## config.mk

```make
export PLATFORM = asap7
export DESIGN_NAME = sub_seriale_flat
export DESIGN_NICKNAME = d
export VERILOG_FILES = /design/src/rtl/sub_seriale_if.sv /design/src/rtl/sub_seriale.sv /design/src/flat_wrapper.sv
export SDC_FILE = /design/constraint.sdc
export NUM_CORES = 1
export LEC_CHECK = 0
export ABC_AREA = 1
export BUFFER_PORTS_ARGS = -buffer_cell BUFx2_ASAP7_75t_R
export CORE_ASPECT_RATIO = 0.5
export CORE_UTILIZATION = 51
export CORNER = WC
export DETAILED_ROUTE_END_ITERATION = 7
export PLACE_DENSITY = 0.76
export REMOVE_ABC_BUFFERS = 1
export SLEW_MARGIN = 15
export SYNTH_ARGS = -nofsm -noshare
export SYNTH_HDL_FRONTEND = slang
export SYNTH_SLANG_ARGS = --single-unit
```

## constraint.sdc

```tcl
# times in ps, capacitances in fF
create_clock -name clk -period 320 [get_ports clk]
set_input_delay 32 -clock clk [delete_from_list [all_inputs] [get_ports clk]]
set_output_delay 32 -clock clk [all_outputs]
set_load 5 [all_outputs]
```

## src/rtl/sub_seriale_if.sv

```systemverilog
// Operand/result bundle for the bit-serial subtractor: the requester drives
// start/A/B and the subtractor returns D/Bout with busy/done status.
interface sub_seriale_if #(
    parameter int N = 4
);
    logic         start;
    logic [N-1:0] A;
    logic [N-1:0] B;
    logic [N-1:0] D;
    logic         Bout;
    logic         busy;
    logic         done;

    modport master (output start, A, B, input D, Bout, busy, done);
    modport slave  (input start, A, B, output D, Bout, busy, done);
endinterface

```

## src/rtl/sub_seriale.sv

```systemverilog
// Bit-serial unsigned subtractor: computes (A - B) mod 2^N one bit per cycle,
// LSB first, reporting the final borrow and a one-cycle done pulse.
module sub_seriale #(
    parameter int N = 4
) (
    input  logic         clk,
    input  logic         rst,
    sub_seriale_if.slave bus
);
    localparam int CW = $clog2(N + 1);

    typedef enum logic [1:0] {IDLE, RUN, DONE} state_e;

    state_e        state_q, state_d;
    logic [N-1:0]  a_q, a_d;
    logic [N-1:0]  b_q, b_d;
    logic [N-1:0]  r_q, r_d;
    logic [N-1:0]  d_q, d_d;
    logic          borrow_q, borrow_d;
    logic          bout_q, bout_d;
    logic [CW-1:0] cnt_q, cnt_d;
    logic          diff_bit;
    logic          borrow_next;

    // One full-subtractor slice working on the current LSBs.
    assign diff_bit    = a_q[0] ^ b_q[0] ^ borrow_q;
    assign borrow_next = (~a_q[0] & b_q[0]) | (~(a_q[0] ^ b_q[0]) & borrow_q);

    always_ff @(posedge clk or posedge rst) begin
        if (rst) begin
            state_q  <= IDLE;
            a_q      <= '0;
            b_q      <= '0;
            r_q      <= '0;
            d_q      <= '0;
            borrow_q <= 1'b0;
            bout_q   <= 1'b0;
            cnt_q    <= '0;
        end else begin
            // NOTE: non-blocking assignments so every register samples pre-edge values.
            state_q  <= state_d;
            a_q      <= a_d;
            b_q      <= b_d;
            r_q      <= r_d;
            d_q      <= d_d;
            borrow_q <= borrow_d;
            bout_q   <= bout_d;
            cnt_q    <= cnt_d;
        end
    end

    always_comb begin
        // NOTE: every output gets a hold default first, so no path can infer a latch.
        state_d  = state_q;
        a_d      = a_q;
        b_d      = b_q;
        r_d      = r_q;
        d_d      = d_q;
        borrow_d = borrow_q;
        bout_d   = bout_q;
        cnt_d    = cnt_q;

        unique case (state_q)
            IDLE: begin
                if (bus.start) begin
                    a_d      = bus.A;
                    b_d      = bus.B;
                    borrow_d = 1'b0;
                    cnt_d    = '0;
                    state_d  = RUN;
                end
            end
            RUN: begin
                a_d      = a_q >> 1;
                b_d      = b_q >> 1;
                r_d      = {diff_bit, r_q[N-1:1]};
                borrow_d = borrow_next;
                cnt_d    = cnt_q + CW'(1);
                // Last bit: publish the completed result on this same edge.
                if (cnt_q == CW'(N - 1)) begin
                    d_d     = {diff_bit, r_q[N-1:1]};
                    bout_d  = borrow_next;
                    state_d = DONE;
                end
            end
            DONE:    state_d = IDLE;
            default: state_d = IDLE;
        endcase
    end

    assign bus.D    = d_q;
    assign bus.Bout = bout_q;
    assign bus.busy = (state_q == RUN);
    assign bus.done = (state_q == DONE);
endmodule

```

## src/flat_wrapper.sv

```systemverilog
// flat-port wrapper written by rule: the top's interface ports become plain ports
module sub_seriale_flat 
#(
    parameter int N = 4
)
  (clk, rst, bus_start, bus_A, bus_B, bus_D, bus_Bout, bus_busy, bus_done);
  sub_seriale_if #(.N(N)) bus_i ();
  input  logic clk;
  input  logic rst;
  input wire logic [$bits(bus_i.start)-1:0] bus_start;
  input wire logic [$bits(bus_i.A)-1:0] bus_A;
  input wire logic [$bits(bus_i.B)-1:0] bus_B;
  output wire logic [$bits(bus_i.D)-1:0] bus_D;
  output wire logic [$bits(bus_i.Bout)-1:0] bus_Bout;
  output wire logic [$bits(bus_i.busy)-1:0] bus_busy;
  output wire logic [$bits(bus_i.done)-1:0] bus_done;
  assign bus_i.start = bus_start;
  assign bus_i.A = bus_A;
  assign bus_i.B = bus_B;
  assign bus_D = bus_i.D;
  assign bus_Bout = bus_i.Bout;
  assign bus_busy = bus_i.busy;
  assign bus_done = bus_i.done;
  sub_seriale #(.N(N)) u_core (.clk(clk), .rst(rst), .bus(bus_i));
endmodule
```

Yosys cells after proc, flatten, opt, wreduce, memory -nomap -nowiden:

Index checks and enable logic that the tools add are counted.

* output and inout bits: 7
* bits in registers: 23
* input port bits: 11
* word-level logic and storage cells: 37

* bitwise logic cells: 7
* reduce and logical (&&, ||, !) cells: 5
* add/sub/neg operators: 1
* multiplexer cells: 11
* equal/unequal tests: 5

Operators by type and width (number)
* $pmux 4 s2: 2
* $mux 4: 2
* $pmux 3 s2: 1
* $reduce_and 2->1: 3
* $mux 2: 2
* $pmux 2 s2: 1
* $add 3x1->3 const B: 1
* $eq 3x2->1 const B: 1
* $mux 3: 1
* $and 1x1->1: 2
* $eq 2x1->1 const B: 1
* $eq 2x2->1 const B: 1
* $logic_not 2->1: 1
* $ne 2x1->1 const B: 1
* $ne 2x2->1 const B: 1
* $not 1->1: 2
* $pmux 1 s2: 1
* $reduce_bool 2->1: 1
* $xor 1x1->1: 2
* $mux 1: 1
* $or 1x1->1: 1

Logic depth before layout (Yosys ltp):

* word-level depth: 5
* depth in mapped cells: 6
* depth with buffers taken out: 5

Least setup slack after synthesis:

OpenSTA, ideal clock, no wires.

* path type: reg2reg
* from: register u_core.state_q[1]
* to: register u_core.r_q[3]
* setup slack: -5.9 ps
* period minus slack after synthesis: 325.9 ps
* arrival time: 291.6 ps
* setup time: 34.3 ps
* cell stages (with the launch flop): 6
* data required time: 285.7 ps
* buffers on the path: 1
* cells stage by stage: DFFASRHQNx1 NAND2x2 INVx5 BUFx12f NOR2x2 AO21x2

* cells in the longest elaborated chain, start to end: 1

Ends and longest elaborated chain
* start, declared: RTL line sub_seriale.sv:14 `state_e state_q, state_d;`
* start signal, assigned: RTL line sub_seriale.sv:41 `state_q <= state_d;`
* $eq 2x1->1
* named net bus_busy: RTL line flat_wrapper.sv:15 `output wire logic [$bits(bus_i.busy)-1:0] bus_busy;`
* end signal, assigned: RTL line sub_seriale.sv:44 `r_q <= r_d;`
* end, declared: RTL line sub_seriale.sv:17 `logic [N-1:0] r_q, r_d;`

The timed path passes the listed nets, and every way through them passes these cells.
A chain may end at the register's enable or synchronous reset.

Final worst setup path:

* from: register u_core.state_q[1]
* to: register u_core.a_q[0]

* cells in the longest elaborated chain, start to end: 3
* elaborated cells on any way between the ends: 6
* classes of those cells: 2 x eq/ne; 1 x mux; 3 x reduce/logical

Ends and longest elaborated chain
* $eq 2x1->1 or $logic_not 2->1 (tied branches): RTL line sub_seriale.sv:63 `unique case (state_q)`
* $reduce_bool 2->1 (no line) or $ne 2x2->1 (tied branches)
* $reduce_and 2->1 (no line)
* end signal, assigned: RTL line sub_seriale.sv:32 `a_q <= '0;`
* end signal, assigned: RTL line sub_seriale.sv:42 `a_q <= a_d;`
* end, declared: RTL line sub_seriale.sv:15 `logic [N-1:0] a_q, a_d;`

Several ways; a longest one is shown, not always the timed one.

==> results.ini <==
[floorplan]
rows=14
initial_core_util_pct=55.5
die-height_um=6.08
dieArea_um2=61.8
coreArea_um2=30.6
die_w_um=10.2
pin_count=18

[sta]
max_slew_margin_pct=53.9
fmax_ghz=3.07
setup_ws_ps=-6.07
holdWs_ps=5.43
finalCriticalPeriod_ps=326
skew_ps=7.22
slew_violations=0
finalHoldViolations=0
post-route-period-util_pct=102
finalSetupViolCount=11
worst-slew-pin-transition_ps=147
rsz0062_at_grt=yes

[setup_path]
path_common_cell=BUFx3
cp_max_fo=5
r2r-start=u_core.state_q[1]$_DFFE_PP0P_
rr_endpoint=u_core.a_q[0]$_DFFE_PP0P_
cp_data_arrival_time_ps=373
critPathKind=register to register
cp_slowest_cell=DFFASRHQNx1
reg2reg_slack_ps=-6
startpoint=u_core.state_q[1]$_DFFE_PP0P_
worst_setup_path_start_kind=register
slowest_delay_ps=108
crit_path_end_kind=register
ff2ff_path_depth=7
path_cells=BUFx3 -> BUFx6f -> INVx3 -> AOI21x1 -> BUFx3 -> OR2x2 -> OAI21x1
critPathCapture=u_core.a_q[0]$_DFFE_PP0P_
worstPathRequired_ps=367

[global_route]
grt_pass1_vias=1117
grt_pass1_wl_um=488
grt_max_degree=23
grt-ovfl-total=0
grt_usage_pct=6.40

[route]
m3_wirelength_um=144
wl_per_cell_um=1.42
ant_nets=0
num_vias=1186
drtIter0Drc=24
wl_m2_um=102
finalWirelength_um=293
via_per_inst=5.76
drcViolationCount=0
drt_pass1_iterations=3
wl_m4_um=36

[yosys]
netlist_instances=110
ys_seq_area_share_pct=49.1
synthTopCellsByCount=27 x OAI21x1, 22 x DFFASRHQNx1, 17 x INVx1, 9 x NAND2x1, 8 x NOR2x1
synth_ff_type=DFFASRHQNx1
yosysTopAreaCell=DFFASRHQNx1
synth_async_sr_flop_share_pct=100
syn_avg_cell_area_um2=0.154
yosys.cell_types.count=23
ys_top_cells_by_area=DFFASRHQNx1 49%, OAI21x1 19%, NAND2x1 4.6%, INVx1 4.4%, NOR2x1 4.1%
synth.most_common_cell=OAI21x1
synth-warning-count=1
ys_ff_latch=22
syn_area_um2=17.0
synth_top_area_share_pct=49.1

[power]
power.leakage_nw=222
p_per_area_mw_per_mm2=17800
total_power_mw=0.403
vdd.ir_drop.worst_mv=3.91

[status]
violations=negative setup slack
status=finished, violations left

[cts]
cts_tree=built
cts.sinks=22
clkTransAtPathRegs_ps=60
clock-root-buffer=BUFx2
h-tree-depth=1
clk_latency_ps=72
numCtsBuffers=3
clock_path_buffers=2

[place]
place_congestion=0.517
io_buffers=17
place_hpwl_um=202

[finish]
antenna_cells=0
drive_gt1_share_pct=38.2
n_fill_cell=153
nets=191
area_delta_synth_final_pct=33.0

[flow_run]
maxCapViolations=0

[hold_path]
hp-class=primary input to register

-- critical path, delay by kind of cell, from the launching register on --
| kind | cells | cell delay [ps] |
|---|---|---|
| DFF | 1 | 108 |
| AOI/OAI and AO/OA | 2 | 37 |
| and+or+nand+nor | 1 | 37 |
| buffers and inverters | 4 | 119 |
-- layout make-up --
cell class	count	area (um^2)	area share, %
Tie cell	22	0.962	4.26
Sequential cell	22	8.34	36.9
Tap cell	28	0.816	3.62
Timing Repair Buffer	46	4.07	18.0
Multi-Input combinational cell	63	6.94	30.7
Clock buffer	4	0.394	1.74
Inverter	21	1.06	4.71
-- through the flow --
| step | std cells | cell area [um^2] | setup WS, ps | utilization (%) | TNS, ps |
|---|---|---|---|---|---|
| 6_report | 206 | 22.6 | -6.07 | 73.8 | -41.9 |
| 5_1_grt | 206 | 22.6 | -16.6 | 73.8 | -136 |
| 4_1_cts | 203 | 22.0 | -5.30 | 71.9 | -20.8 |
| 3_5_place_dp | 182 | 20.0 | 10.4 | 65.5 | 0 |
| 3_3_place_gp | 182 | 20.0 | 14.3 | 65.5 | 0 |
| 2_1_floorplan | 128 | 17.2 | -41.9 | - | -540 |
-- how the worst min path moves through the flow --
| stage | from | end | slack [ps] | depth (start not counted) |
|---|---|---|---|---|
| 3_5_place_dp | bus_A[0] | u_core.a_q[0]$_DFFE_PP0P_ | 70 | 3 |
| 5_1_grt | bus_A[0] | u_core.a_q[0]$_DFFE_PP0P_ | 2 | 4 |
| 4_1_cts | bus_A[0] | u_core.a_q[0]$_DFFE_PP0P_ | 5 | 4 |
| 6_report | bus_A[0] | u_core.a_q[0]$_DFFE_PP0P_ | 5 | 4 |
| 3_3_place_gp | bus_A[1] | u_core.a_q[1]$_DFFE_PP0P_ | 69 | 3 |
| 2_1_floorplan | bus_A[3] | u_core.a_q[3]$_DFFE_PP0P_ | 41 | 2 |
-- sequential cells by signal, indices dropped and copies added, names as in the netlist --
register / flops
u_core.a_q: 4
u_core.borrow_q: 1
u_core.r_q: 3
u_core.bus.D: 4
u_core.cnt_q: 3
u_core.state_q: 2
u_core.bus.Bout: 1
u_core.b_q: 4
-- per-layer routing --
layer | part of all wire (%) | global-route usage (%)
M2 | 35 | 13.7
M5 | 3.1 | 2.01
M4 | 12 | 2.67
M7 | 0 | 0
M6 | 0 | 0
M3 | 49 | 13.0
-- repair_timing --
item,CTS,global route
hold buffers,8,0
endpoints found under the setup margin,2,16
setup buffers,9,3
pin swaps,2,2
endpoints found under the hold margin,8,0
resized for setup,10,10
cloned,0,0
-- layout by cell type, fill, tap and decap left out --
cell and instances:
INVx2 1, OA21x2 3, OAI22x1 1, BUFx8 1, NOR2x2 3, BUFx3 6, OR2x2 2, BUFx2 34
INVx1 17, TIEHIx1 22, NAND2x2 2, NOR2x1 7, INVx4 1, INVx5 1, NAND2x1 9, INVx3 1
XOR2x2 1, AND2x2 1, AND3x1 1, FAx1 1, DFFASRHQNx1 22, OAI21x1 27, AOI21x1 1, BUFx4f 1
BUFx6f 8, AO21x1 2, AO21x2 2
-- kinds of logic after synthesis --
group / after synthesis / synth area share [%]
other: 1 / 0.258
DFF: 22 / 49.1
buffers and inverters: 24 / 10.1
adders and majority gates: 1 / 1.20
AOI/OAI and AO/OA: 36 / 24.1
xor gates and xnor gates: 1 / 0.944
and+or+nand+nor: 25 / 14.2
-- power by group --
| part | total (mW) | internal, mW | switching (mW) |
|---|---|---|---|
| clock | 0.0354 | 0.0158 | 0.0196 |
| combinational | 0.246 | 0.108 | 0.137 |
| sequential | 0.122 | 0.103 | 0.0185 |
| total | 0.403 | 0.227 | 0.176 |
No activity file was read; power rests on OpenSTA's default activity.
